### config.mk
export PLATFORM = ihp-sg13g2
export DESIGN_NAME = rpn_exec
export DESIGN_NICKNAME = d
export VERILOG_FILES = /design/src/rtl/rpn_pkg.sv /design/src/rtl/rpn_stack_ram.sv /design/src/rtl/rpn_exec.sv
export SDC_FILE = /design/constraint.sdc
export NUM_CORES = 1
export LEC_CHECK = 0
export ABC_AREA = 0
export BUFFER_PORTS_ARGS = -buffer_cell sg13g2_buf_2
export CORE_ASPECT_RATIO = 2
export CORE_MARGIN = 22
export CORE_UTILIZATION = 60
export DETAILED_ROUTE_END_ITERATION = 12
export GPL_TIMING_DRIVEN = 0
export PLACE_DENSITY = 0.8
export SLEW_MARGIN = 20
export SYNTH_ARGS = -nofsm -noshare
export SYNTH_HDL_FRONTEND = slang
export SYNTH_SLANG_ARGS = --single-unit
### constraint.sdc
create_clock -name CLOCK_50 -period 5.9 [get_ports CLOCK_50]
set_input_delay 1.77 -clock CLOCK_50 [delete_from_list [all_inputs] [get_ports CLOCK_50]]
set_output_delay 1.77 -clock CLOCK_50 [all_outputs]
set_load 0.02 [all_outputs]
### src/rtl/rpn_pkg.sv
// Shared definitions for the RPN calculator: command opcodes and the
// execution-stage FSM state encoding.
package rpn_pkg;

   localparam logic [2:0] OP_NOP   = 3'd0;
   localparam logic [2:0] OP_PUSH  = 3'd1;
   localparam logic [2:0] OP_POP   = 3'd2;
   localparam logic [2:0] OP_ADD   = 3'd3;
   localparam logic [2:0] OP_SUB   = 3'd4;
   localparam logic [2:0] OP_MUL   = 3'd5;
   localparam logic [2:0] OP_DUP   = 3'd6;
   localparam logic [2:0] OP_CLEAR = 3'd7;

   typedef enum logic [1:0] {
      ST_IDLE = 2'd0,
      ST_RD_A = 2'd1,
      ST_RD_B = 2'd2,
      ST_WB   = 2'd3
   } rpn_state_t;

endpackage

### src/rtl/rpn_stack_ram.sv
// Single-port operand stack memory, DEPTH x DATA_W, one-cycle synchronous
// read. No reset: entries are always written before being read.
module rpn_stack_ram #(
   parameter int DATA_W = 8,
   parameter int DEPTH  = 16,
   parameter int PTR_W  = $clog2(DEPTH)
) (
   input  logic              clk,
   input  logic [PTR_W-1:0]  addr,
   input  logic              we,
   input  logic [DATA_W-1:0] wdata,
   output logic [DATA_W-1:0] rdata
);

   logic [DATA_W-1:0] mem [DEPTH];

   always_ff @(posedge clk) begin
      if (we) begin
         mem[addr] <= wdata;
      end
      rdata <= mem[addr];
   end

endmodule

### src/rtl/rpn_exec.sv
// RPN calculator execution stage: owns the operand stack, the stack pointer,
// a cached top-of-stack and sticky error flags.
module rpn_exec
   import rpn_pkg::*;
#(
   parameter int DATA_W = 8,
   parameter int DEPTH  = 16,
   localparam int PTR_W = $clog2(DEPTH)
) (
   input  logic              CLOCK_50,
   input  logic              RESET_N,
   // Handshake: a command is taken on a rising edge with cmd_valid && cmd_ready;
   // cmd_op/cmd_data are sampled only on that edge, cmd_ready is high only in IDLE.
   input  logic              cmd_valid,
   output logic              cmd_ready,
   input  logic [2:0]        cmd_op,
   input  logic [DATA_W-1:0] cmd_data,
   output logic [DATA_W-1:0] top,
   output logic [PTR_W:0]    depth,
   output logic              err_overflow,
   output logic              err_underflow,
   output rpn_state_t        dbg_state,
   output logic [DATA_W-1:0] dbg_next
);

   localparam logic [PTR_W:0] D_ONE   = (PTR_W+1)'(1);
   localparam logic [PTR_W:0] D_TWO   = (PTR_W+1)'(2);
   localparam logic [PTR_W:0] D_THREE = (PTR_W+1)'(3);
   localparam logic [PTR_W:0] D_FULL  = (PTR_W+1)'(DEPTH);

   rpn_state_t        state_q, state_d;
   logic [PTR_W:0]    depth_q, depth_d;
   logic [DATA_W-1:0] top_q, top_d;
   logic              ovf_q, ovf_d;
   logic              unf_q, unf_d;
   logic [2:0]        op_q, op_d;
   logic [DATA_W-1:0] opa_q, opa_d;
   logic [DATA_W-1:0] opb_q, opb_d;
   logic [DATA_W-1:0] next_q, next_d;

   logic [PTR_W-1:0]  ram_addr;
   logic              ram_we;
   logic [DATA_W-1:0] ram_wdata;
   logic [DATA_W-1:0] ram_rdata;
   logic [DATA_W-1:0] alu_res;
   logic [PTR_W:0]    depth_m2;
   logic [PTR_W:0]    depth_m3;
   logic              is_full;
   logic              is_empty;

   rpn_stack_ram #(
      .DATA_W (DATA_W),
      .DEPTH  (DEPTH),
      .PTR_W  (PTR_W)
   ) u_ram (
      .clk   (CLOCK_50),
      .addr  (ram_addr),
      .we    (ram_we),
      .wdata (ram_wdata),
      .rdata (ram_rdata)
   );

   assign depth_m2 = depth_q - D_TWO;
   assign depth_m3 = depth_q - D_THREE;
   assign is_full  = (depth_q == D_FULL);
   assign is_empty = (depth_q == '0);

   // Second operand (below top) minus/plus/times top; results wrap at DATA_W.
   always_comb begin
      case (op_q)
         OP_SUB:  alu_res = opb_q - opa_q;
         OP_MUL:  alu_res = opb_q * opa_q;
         default: alu_res = opb_q + opa_q;
      endcase
   end

   always_ff @(posedge CLOCK_50 or negedge RESET_N) begin
      if (!RESET_N) begin
         state_q <= ST_IDLE;
         depth_q <= '0;
         top_q   <= '0;
         ovf_q   <= 1'b0;
         unf_q   <= 1'b0;
         op_q    <= OP_NOP;
         opa_q   <= '0;
         opb_q   <= '0;
         next_q  <= '0;
      end else begin
         state_q <= state_d;
         depth_q <= depth_d;
         top_q   <= top_d;
         ovf_q   <= ovf_d;
         unf_q   <= unf_d;
         op_q    <= op_d;
         opa_q   <= opa_d;
         opb_q   <= opb_d;
         next_q  <= next_d;
      end
   end

   always_comb begin
      state_d   = state_q;
      depth_d   = depth_q;
      top_d     = top_q;
      ovf_d     = ovf_q;
      unf_d     = unf_q;
      op_d      = op_q;
      opa_d     = opa_q;
      opb_d     = opb_q;
      next_d    = next_q;
      ram_addr  = depth_q[PTR_W-1:0];
      ram_we    = 1'b0;
      ram_wdata = '0;

      case (state_q)
         ST_IDLE: begin
            if (cmd_valid) begin
               case (cmd_op)
                  OP_PUSH: begin
                     if (is_full) begin
                        ovf_d = 1'b1;
                     end else begin
                        ram_we    = 1'b1;
                        ram_addr  = depth_q[PTR_W-1:0];
                        ram_wdata = cmd_data;
                        depth_d   = depth_q + D_ONE;
                        top_d     = cmd_data;
                     end
                  end
                  OP_DUP: begin
                     if (is_empty) begin
                        unf_d = 1'b1;
                     end else if (is_full) begin
                        ovf_d = 1'b1;
                     end else begin
                        ram_we    = 1'b1;
                        ram_addr  = depth_q[PTR_W-1:0];
                        ram_wdata = top_q;
                        depth_d   = depth_q + D_ONE;
                     end
                  end
                  OP_POP: begin
                     if (is_empty) begin
                        unf_d = 1'b1;
                     end else begin
                        ram_addr = depth_m2[PTR_W-1:0];
                        op_d     = cmd_op;
                        state_d  = ST_RD_A;
                     end
                  end
                  OP_ADD, OP_SUB, OP_MUL: begin
                     if (depth_q < D_TWO) begin
                        unf_d = 1'b1;
                     end else begin
                        opa_d    = top_q;
                        ram_addr = depth_m2[PTR_W-1:0];
                        op_d     = cmd_op;
                        state_d  = ST_RD_A;
                     end
                  end
                  OP_CLEAR: begin
                     depth_d = '0;
                     top_d   = '0;
                     ovf_d   = 1'b0;
                     unf_d   = 1'b0;
                  end
                  default: ;
               endcase
            end
         end
         ST_RD_A: begin
            if (op_q == OP_POP) begin
               // Popping the last entry leaves an empty stack, shown as 0.
               top_d   = (depth_q == D_ONE) ? '0 : ram_rdata;
               depth_d = depth_q - D_ONE;
               state_d = ST_IDLE;
            end else begin
               opb_d    = ram_rdata;
               ram_addr = depth_m3[PTR_W-1:0];
               state_d  = ST_RD_B;
            end
         end
         ST_RD_B: begin
            next_d  = ram_rdata;
            state_d = ST_WB;
         end
         ST_WB: begin
            ram_we    = 1'b1;
            ram_addr  = depth_m2[PTR_W-1:0];
            ram_wdata = alu_res;
            depth_d   = depth_q - D_ONE;
            top_d     = alu_res;
            state_d   = ST_IDLE;
         end
         default: state_d = ST_IDLE;
      endcase
   end

   assign cmd_ready     = (state_q == ST_IDLE);
   assign top           = top_q;
   assign depth         = depth_q;
   assign err_overflow  = ovf_q;
   assign err_underflow = unf_q;
   assign dbg_state     = state_q;
   assign dbg_next      = next_q;

endmodule

==> run_summary.xml, run 1 <==
<?xml version="1.0" encoding="UTF-8"?>
<metrics>
  <group name="detailed_routing">
    <metric name="drt_iter0_drc" unit="">1142</metric>
    <metric name="post_drt_via_cell_ratio" unit="">7.048</metric>
    <metric name="detail_route_metal4_wl" unit="um">11630</metric>
    <metric name="remaining_drcs" unit="">0</metric>
    <metric name="wire_per_inst" unit="um">33.58</metric>
    <metric name="wl_metal3" unit="um">16530</metric>
    <metric name="route.antenna.remaining_nets" unit="">0</metric>
    <metric name="finalWirelength" unit="um">54300</metric>
    <metric name="route.vias.total" unit="">11400</metric>
    <metric name="drt_first_pass_iters" unit="">5</metric>
    <metric name="detail_route.wirelength.metal2" unit="um">26040</metric>
  </group>
  <group name="synthesis">
    <metric name="ys_warn_count" unit="">1</metric>
    <metric name="syn-mean-instance-area" unit="sq um">15.51</metric>
    <metric name="synth-seq-area-share" unit="">0.4439</metric>
    <metric name="synthesis.area" unit="sq mm">0.01987</metric>
    <metric name="yosysUniqueCellTypes" unit="">37</metric>
    <metric name="synthesis.instances" unit="">1281</metric>
    <metric name="synth_seq_cells" unit="">180</metric>
  </group>
  <group name="pwr">
    <metric name="power.switching_fraction" unit="">0.3898</metric>
    <metric name="internal_power" unit="mW">4.305</metric>
    <metric name="clock_network_fraction_of_design_power" unit="">0.173</metric>
    <metric name="irDropWorstVdd" unit="uV">7366</metric>
    <metric name="powerDensity" unit="mW/mm^2">300.2</metric>
    <metric name="static-leakage-power" unit="nW">705.1</metric>
    <metric name="switching_power" unit="mW">2.750</metric>
    <metric name="sequentialPowerShare" unit="">0.358</metric>
    <metric name="comb_power_share" unit="">0.469</metric>
  </group>
  <group name="global_route">
    <metric name="grt_pass1_vias" unit="">10310</metric>
    <metric name="grt_max_degree" unit="">17</metric>
    <metric name="grt_overflow_total" unit="">0</metric>
    <metric name="track_usage" unit="">0.1420</metric>
    <metric name="first_pass_grt_wire_length" unit="um">78880</metric>
    <metric name="antenna_found_initial" unit="">0</metric>
  </group>
  <group name="die">
    <metric name="starting_density_of_the_core" unit="">0.6122</metric>
    <metric name="die_w" unit="um">172.7</metric>
    <metric name="fp.coreArea" unit="sq mm">0.03246</metric>
    <metric name="floorplan.rows" unit="">67</metric>
    <metric name="design.die.area" unit="sq mm">0.05204</metric>
    <metric name="die_height" unit="um">301.4</metric>
    <metric name="io_pins" unit="">40</metric>
    <metric name="tapcell.inserted" unit="">0</metric>
  </group>
  <group name="setup_path">
    <metric name="timing.critical_path.arrival" unit="ns">4.47</metric>
    <metric name="rr_endpoint" unit="">u_ram.mem[2][4]</metric>
    <metric name="worstSetupPathType" unit="">in2reg</metric>
    <metric name="ff2ff_setup_slack" unit="ns">2.80</metric>
    <metric name="wp_depth" unit="">17</metric>
    <metric name="family_with_the_most_delay_on_the_worst_path" unit="">buffers and inverters</metric>
    <metric name="timing.critical_path.buf_inv" unit="">10</metric>
    <metric name="crit_top_cell" unit="">sg13g2_buf_1</metric>
    <metric name="cpPeakStageDelay" unit="ns">0.29</metric>
    <metric name="endpoint_kind" unit="">flop</metric>
    <metric name="critPathMaxFanout" unit="">8</metric>
    <metric name="cp-start-kind" unit="">input pin</metric>
    <metric name="worst_r2r_startpoint" unit="">opb_q[1]</metric>
    <metric name="timing.critical_path.required" unit="ns">6.16</metric>
    <metric name="ff2ff_path_depth" unit="">18</metric>
    <metric name="timing.critical_path.cells" unit="">buf_2, buf_1, buf_1, mux2_1, a221oi_1, buf_4, or2_1, o21ai_1, and2_1, buf_2, buf_1, buf_4, buf_1, nand2_2, buf_4, buf_1, mux2_1</metric>
    <metric name="cp_max_stage_cell" unit="">sg13g2_buf_1</metric>
  </group>
  <group name="clock_network">
    <metric name="cts.sinks" unit="">180</metric>
    <metric name="cts.reportedPaths.clkPinSlew" unit="ns">0.03</metric>
    <metric name="cts_buffers" unit="">49</metric>
    <metric name="cts-resized-gates" unit="">0</metric>
    <metric name="tritoncts" unit="">built</metric>
    <metric name="clock_latency_late_sink" unit="ns">0.38</metric>
    <metric name="clock_path_buffers" unit="">3</metric>
    <metric name="post-cts-setup-buffers" unit="">0</metric>
    <metric name="clock-root-buffer" unit="">sg13g2_buf_8</metric>
    <metric name="cts.hold.buffers_added" unit="">0</metric>
    <metric name="clock_tree.htree_level_count" unit="">5</metric>
  </group>
  <group name="sta">
    <metric name="final-max-slew-violation-count" unit="">0</metric>
    <metric name="worst_max_slew_margin_expressed_relative_to_the_limit" unit="">0.7820</metric>
    <metric name="setup_viol_count_final" unit="">0</metric>
    <metric name="drv_fanout" unit="">1</metric>
    <metric name="timing.setup.tns" unit="ns">0</metric>
    <metric name="worst_clock_skew" unit="ns">0.01075</metric>
    <metric name="hold_viol" unit="">0</metric>
    <metric name="final_min_period_over_clock_period" unit="">0.7138</metric>
    <metric name="setup_slack" unit="ns">1.689</metric>
    <metric name="worstMarginPinSlew" unit="ns">0.5467</metric>
    <metric name="finalWorstPathRequiredPeriod" unit="ns">4.211</metric>
    <metric name="rsz0062_at_grt" unit="">no</metric>
    <metric name="fmaxAchievable" unit="MHz">237.5</metric>
  </group>
  <group name="cells_and_area">
    <metric name="flow.area_growth_from_synthesis" unit="%">18.29</metric>
    <metric name="layout-drive-gt1-share" unit="">0.1132</metric>
    <metric name="number_of_fill_cells_in_the_layout" unit="">1508</metric>
    <metric name="postLayoutCellArea" unit="sq mm">0.02350</metric>
    <metric name="num_antenna_cells" unit="">0</metric>
    <metric name="utilization" unit="">0.7241</metric>
    <metric name="numnets_final" unit="">1621</metric>
  </group>
  <group name="placement">
    <metric name="place_worst_setup_slack" unit="ns">1.334</metric>
    <metric name="placement.io_buffers" unit="">38</metric>
    <metric name="placement.cell_area" unit="sq mm">0.02193</metric>
    <metric name="place.gp.congestion" unit="">0.5387</metric>
    <metric name="place_hpwl" unit="um">43530</metric>
  </group>
  <group name="hold_path">
    <metric name="hold_path_class" unit="">reg2reg</metric>
    <metric name="worstHoldStart" unit="">u_ram.mem[1][3]</metric>
    <metric name="hold-path-cell-count" unit="">2</metric>
    <metric name="whs_endpoint" unit="">u_ram.mem[1][3]</metric>
  </group>
  <group name="outcome">
    <metric name="outcome" unit="">complete, but fails checks</metric>
    <metric name="failed_checks" unit="">max-fanout violations</metric>
  </group>
  <group name="flow_run">
    <metric name="maxCapViolCount" unit="">0</metric>
  </group>
</metrics>
[how the worst max path moves through the flow]
stage	end	start	slack (ns)
floorplan	u_ram.mem[0][2]	cmd_op[1]	2.49
global placement	u_ram.rdata[6]	cmd_op[1]	2.02
detailed placement	u_ram.mem[5][5]	cmd_op[1]	1.33
CTS	u_ram.mem[5][5]	cmd_op[1]	1.73
global route	u_ram.mem[5][5]	cmd_op[1]	1.55
finish	u_ram.mem[5][5]	cmd_op[1]	1.69
[synth_stat cells, drive strengths merged]
library cell  instances  area, sq um
or4                   3        43.55
o21ai               140         1270
tiehi                 1        7.258
and4                  3        43.55
nor3                 30        286.7
xnor2                38        551.6
nand4                26        283.0
or2                   7        63.50
a21oi                93        860.0
inv                  51        283.0
nor2                 80        584.2
and3                  8        101.6
a22oi                85        922.1
mux2                 69         1252
nand2b               10        90.72
xor2                 16        232.2
and2                 23        208.7
nand2               175         1281
buf                 130         1355
nand3b                8        101.6
or3                   8        101.6
a21o                 15        190.5
nand3                43        390.1
dfrbpq              180         8818
nor4                 10        152.4
a221oi               23        333.8
nor2b                 6        58.06
[cells by family (layout without fill, tap and decap cells)]
group	after synthesis	count (layout)	share of synthesized area
flip-flops	180	180	0.4439
AO/OA/AOI/OAI	356	356	0.1800
buffers and inverters	181	382	0.08247
AND/OR/NAND/NOR	440	440	0.1908
multiplexers	69	69	0.06302
XOR/XNOR	54	54	0.03945
other	1	136	0.0003653
[state kept, by name (all words and copies together), names as in the netlist]
signal / count
dbg_next: 8
dbg_state: 2
depth: 5
err_overflow: 1
err_underflow: 1
op_q: 3
opa_q: 8
opb_q: 8
top: 8
u_ram.mem: 128
u_ram.rdata: 8
[per-stage QoR]
stage                     power (mW)  cells  hold slack, ns
final                          7.056   1617          0.2851
after global routing           7.373   1617          0.3021
after CTS                      6.974   1617          0.2860
after detailed placement       5.733   1556          0.2766
after global placement         5.438   1454          0.2718
after floorplan                4.573   1416          0.2623
[power groups by stage]
stage	Combinational, mW	Sequential, mW	Clock, mW
finish	3.31	2.53	1.22
global route	3.54	2.55	1.28
CTS	3.23	2.52	1.22
detailed placement	3.20	2.54	0
global placement	2.91	2.53	0
floorplan	2.08	2.49	0
[worst register-to-register path: cells and delay by family (launching register included)]
family | cells | stage delay [ns]
AOI/OAI and AO/OA | 5 | 0.48
and+or+nand+nor | 3 | 0.73
buffers and inverters | 9 | 1.47
xor gates and xnor gates | 1 | 0.11
DFF | 1 | 0.19
[per-layer routing]
layer | track usage | up-vias | part of all wire
Metal5 | 0 | - | 0.0019
Metal1 | - | 5165 | -
Metal2 | 0.3889 | 5249 | 0.48
Metal4 | 0.06763 | 22 | 0.21
Metal3 | 0.1462 | 960 | 0.30
[layout by cell type (no fill, tap or decap), drive strengths merged, types with 10 or more instances in the layout]
cell	instances
xor2	16
mux2	69
nand2b	10
nand3	43
a221oi	23
a21o	15
dfrbpq	180
nor4	10
inv	63
buf	319
tiehi	136
nor3	30
a21oi	93
a22oi	85
nand2	175
nor2	80
xnor2	38
nand4	26
and2	23
o21ai	140
[cell type report]
cell class	instances	area, sq um	share of cell area
Buffer	130	1355	0.05767
Clock buffer	49	1504	0.06400
Tie cell	136	987.0	0.04199
Inverter	51	283.0	0.01204
Timing Repair Buffer	140	1085	0.04616
Clock inverter	12	65.32	0.002779
Sequential cell	180	8818	0.3752
Multi-Input combinational cell	919	9406	0.4002
Note: power is estimated with default switching activity, not from simulation.
==> run 2, diff against run 1 <==
- ABC_AREA: 0 -> 1
- clock period: 5.9 -> 3.9 ns (I/O delays scaled with it)
==> run_summary.xml, run 2 <==
<?xml version="1.0" encoding="UTF-8"?>
<metrics>
  <group name="global_route">
    <metric name="grt_overflow_total" unit="">0</metric>
    <metric name="grt_max_degree" unit="">17</metric>
    <metric name="grt_pass1_vias" unit="">8364</metric>
    <metric name="first_pass_grt_wire_length" unit="um">62160</metric>
    <metric name="antenna_found_initial" unit="">0</metric>
    <metric name="track_usage" unit="">0.1185</metric>
  </group>
  <group name="detailed_routing">
    <metric name="route.vias.total" unit="">9094</metric>
    <metric name="route.antenna.remaining_nets" unit="">0</metric>
    <metric name="drt_iter0_drc" unit="">772</metric>
    <metric name="wire_per_inst" unit="um">30.78</metric>
    <metric name="remaining_drcs" unit="">0</metric>
    <metric name="finalWirelength" unit="um">43150</metric>
    <metric name="post_drt_via_cell_ratio" unit="">6.486</metric>
    <metric name="drt_first_pass_iters" unit="">5</metric>
  </group>
  <group name="sta">
    <metric name="worst_max_slew_margin_expressed_relative_to_the_limit" unit="">0.8323</metric>
    <metric name="final_min_period_over_clock_period" unit="">0.8786</metric>
    <metric name="worstMarginPinSlew" unit="ns">0.4205</metric>
    <metric name="timing.setup.tns" unit="ns">0</metric>
    <metric name="rsz0062_at_grt" unit="">no</metric>
    <metric name="fmaxAchievable" unit="MHz">291.8</metric>
    <metric name="drv_fanout" unit="">1</metric>
    <metric name="hold_viol" unit="">0</metric>
    <metric name="setup_slack" unit="ns">0.4734</metric>
    <metric name="final-max-slew-violation-count" unit="">0</metric>
    <metric name="final.hold.worst_slack" unit="ns">0.2876</metric>
    <metric name="worst_clock_skew" unit="ns">0.01164</metric>
    <metric name="finalWorstPathRequiredPeriod" unit="ns">3.427</metric>
    <metric name="setup_viol_count_final" unit="">0</metric>
  </group>
  <group name="setup_path">
    <metric name="timing.critical_path.arrival" unit="ns">3.67</metric>
    <metric name="worstSetupPathType" unit="">in2reg</metric>
    <metric name="cp-start-kind" unit="">input pin</metric>
    <metric name="endpoint_kind" unit="">flop</metric>
    <metric name="critPathMaxFanout" unit="">8</metric>
    <metric name="timing.critical_path.required" unit="ns">4.15</metric>
    <metric name="ff2ff_setup_slack" unit="ns">1.00</metric>
  </group>
  <group name="cells_and_area">
    <metric name="largest_register" unit="">u_ram.mem</metric>
    <metric name="number_of_fill_cells_in_the_layout" unit="">1428</metric>
    <metric name="most_frequent_standard_cell_in_the_layout_excluding_fill_and_tap_cells" unit="">sg13g2_nand2_1</metric>
    <metric name="final-instance-count-excl-fill" unit="">1402</metric>
    <metric name="numnets_final" unit="">1406</metric>
    <metric name="layout-drive-gt1-share" unit="">0.1491</metric>
    <metric name="num_antenna_cells" unit="">0</metric>
    <metric name="flow.area_growth_from_synthesis" unit="%">18.30</metric>
    <metric name="leading_cell_types_in_the_layout_fill_and_taps_excluded" unit="">sg13g2_nand2_1 (190), sg13g2_dfrbpq_1 (180), sg13g2_tiehi (136)</metric>
    <metric name="largest_register_ffs" unit="">128</metric>
  </group>
  <group name="clock_network">
    <metric name="cts-resized-gates" unit="">0</metric>
    <metric name="clock_tree.htree_level_count" unit="">5</metric>
    <metric name="cts.sinks" unit="">180</metric>
    <metric name="clock_latency_late_sink" unit="ns">0.38</metric>
    <metric name="tritoncts" unit="">built</metric>
    <metric name="clock_path_buffers" unit="">3</metric>
    <metric name="cts.hold.buffers_added" unit="">0</metric>
    <metric name="post-cts-setup-buffers" unit="">0</metric>
    <metric name="cts.reportedPaths.clkPinSlew" unit="ns">0.03</metric>
    <metric name="cts_buffers" unit="">49</metric>
    <metric name="clock-root-buffer" unit="">sg13g2_buf_8</metric>
  </group>
  <group name="die">
    <metric name="die_w" unit="um">167.3</metric>
    <metric name="fp.coreArea" unit="sq mm">0.03019</metric>
    <metric name="io_pins" unit="">40</metric>
    <metric name="floorplan.rows" unit="">65</metric>
    <metric name="starting_density_of_the_core" unit="">0.6041</metric>
    <metric name="die_height" unit="um">290.6</metric>
    <metric name="design.die.area" unit="sq mm">0.04861</metric>
    <metric name="tapcell.inserted" unit="">0</metric>
  </group>
  <group name="synthesis">
    <metric name="synth-seq-area-share" unit="">0.4836</metric>
    <metric name="synth.top_cells.by_count" unit="">sg13g2_nand2_1 (190), sg13g2_dfrbpq_1 (180), sg13g2_mux2_1 (100)</metric>
    <metric name="synthTopCellsByArea" unit="">sg13g2_dfrbpq_1 (48%), sg13g2_mux2_1 (10%), sg13g2_nand2_1 (7.6%)</metric>
    <metric name="syn-mean-instance-area" unit="sq um">16.48</metric>
    <metric name="synth.most_common_cell" unit="">sg13g2_nand2_1</metric>
    <metric name="yosysUniqueCellTypes" unit="">32</metric>
    <metric name="synthesis.area" unit="sq mm">0.01824</metric>
    <metric name="synth_seq_cells" unit="">180</metric>
    <metric name="synth_largest_type_area_fraction" unit="">0.4836</metric>
    <metric name="synthesis.instances" unit="">1107</metric>
    <metric name="ys_warn_count" unit="">1</metric>
    <metric name="synthDominantAreaCellType" unit="">sg13g2_dfrbpq_1</metric>
    <metric name="synthFlopType" unit="">sg13g2_dfrbpq_1</metric>
  </group>
  <group name="pwr">
    <metric name="powerDensity" unit="mW/mm^2">408.4</metric>
    <metric name="irDropWorstVdd" unit="uV">13960</metric>
    <metric name="fin_total_pwr" unit="mW">8.812</metric>
    <metric name="static-leakage-power" unit="nW">668.4</metric>
  </group>
  <group name="outcome">
    <metric name="outcome" unit="">complete, but fails checks</metric>
    <metric name="failed_checks" unit="">max-fanout violations</metric>
  </group>
  <group name="placement">
    <metric name="placement.io_buffers" unit="">39</metric>
    <metric name="place_worst_setup_slack" unit="ns">0.2089</metric>
    <metric name="place.gp.congestion" unit="">0.5310</metric>
    <metric name="place_inst" unit="">1341</metric>
    <metric name="place_hpwl" unit="um">34850</metric>
  </group>
  <group name="flow_run">
    <metric name="maxCapViolCount" unit="">0</metric>
  </group>
  <group name="hold_path">
    <metric name="hold_path_class" unit="">reg2reg</metric>
  </group>
</metrics>
-- run 2: changes by cell type after synthesis, moves of 26 or more --
cell	change
sg13g2_buf_1	-30
sg13g2_mux2_1	+31
sg13g2_nand2_2	+43
sg13g2_inv_1	+46
sg13g2_nand4_1	-26
sg13g2_o21ai_1	-85
-- run 2: cell type report --
cell class	instances	area, sq um	area share
multi-input cells	747	7884	0.3654
flip-flops and latches	180	8818	0.4087
inverters	103	577.0	0.02674
clock inverters	12	65.32	0.003027
clock buffers	49	1504	0.06971
plain buffers	76	952.6	0.04415
repair buffers	99	789.3	0.03658
tie cells	136	987.0	0.04575
-- run 2: worst paths after layout --
path	from	endpoint	cells past startpoint
min reg2reg	dbg_next[7]	dbg_next[7]	2
min in group asynchronous	RESET_N	top[1]	2
max reg2reg	opa_q[1]	u_ram.mem[6][7]	22
min	dbg_next[7]	dbg_next[7]	2
max	cmd_op[2]	u_ram.mem[14][4]	22
max in group asynchronous	RESET_N	err_underflow	4
-- run 2: where the power goes --
group	internal, mW	total, mW	switching [mW]
registers	3.35	3.60	0.241
logic	1.22	3.39	2.17
clock network	1.23	1.83	0.603
total	5.80	8.81	3.01
-- run 2: cell families after synthesis --
group           after synthesis  share of synthesized area
compound gates              222                     0.1228
xor+xnor                     46                    0.03662
buf+inv                     179                    0.08388
flops                       180                     0.4836
mux                         100                    0.09950
other cells                   1                  0.0003980
simple gates                379                     0.1732
-- run 2: per-stage QoR --
step / instance area (sq um) / utilization
after floorplan: 19220 / -
after global routing: 21580 / 0.7147
final: 21580 / 0.7147
after detailed placement: 20010 / 0.6627
after CTS: 21580 / 0.7147
after global placement: 19570 / 0.6483
-- run 2: worst max-delay path, cell delays in order --
cell and delay, ns:
sg13g2_buf_2 0.07, sg13g2_nor2_1 0.10, sg13g2_inv_1 0.06, sg13g2_nand2_1 0.07, sg13g2_nor2_1 0.08, sg13g2_o21ai_1 0.11, sg13g2_nand3_1 0.13, sg13g2_nor2b_1 0.09
sg13g2_buf_2 0.13, sg13g2_nor2_1 0.06, sg13g2_inv_1 0.07, sg13g2_a22oi_1 0.07, sg13g2_nand2_1 0.05, sg13g2_o21ai_1 0.12, sg13g2_nor2_1 0.08, sg13g2_inv_1 0.06
sg13g2_buf_2 0.13, sg13g2_buf_1 0.22, sg13g2_nor2_1 0.12, sg13g2_buf_4 0.14, sg13g2_buf_1 0.29, sg13g2_mux2_1 0.24
-- run 2: routing by layer --
| layer | vias up | track usage | routed length, um | part of all wire |
|---|---|---|---|---|
| Metal4 | 14 | 0.04994 | 7966 | 0.18 |
| Metal3 | 637 | 0.1207 | 12970 | 0.30 |
| Metal5 | - | 0 | 40 | 0.00093 |
| Metal2 | 4127 | 0.3363 | 22170 | 0.51 |
| Metal1 | 4316 | - | - | - |
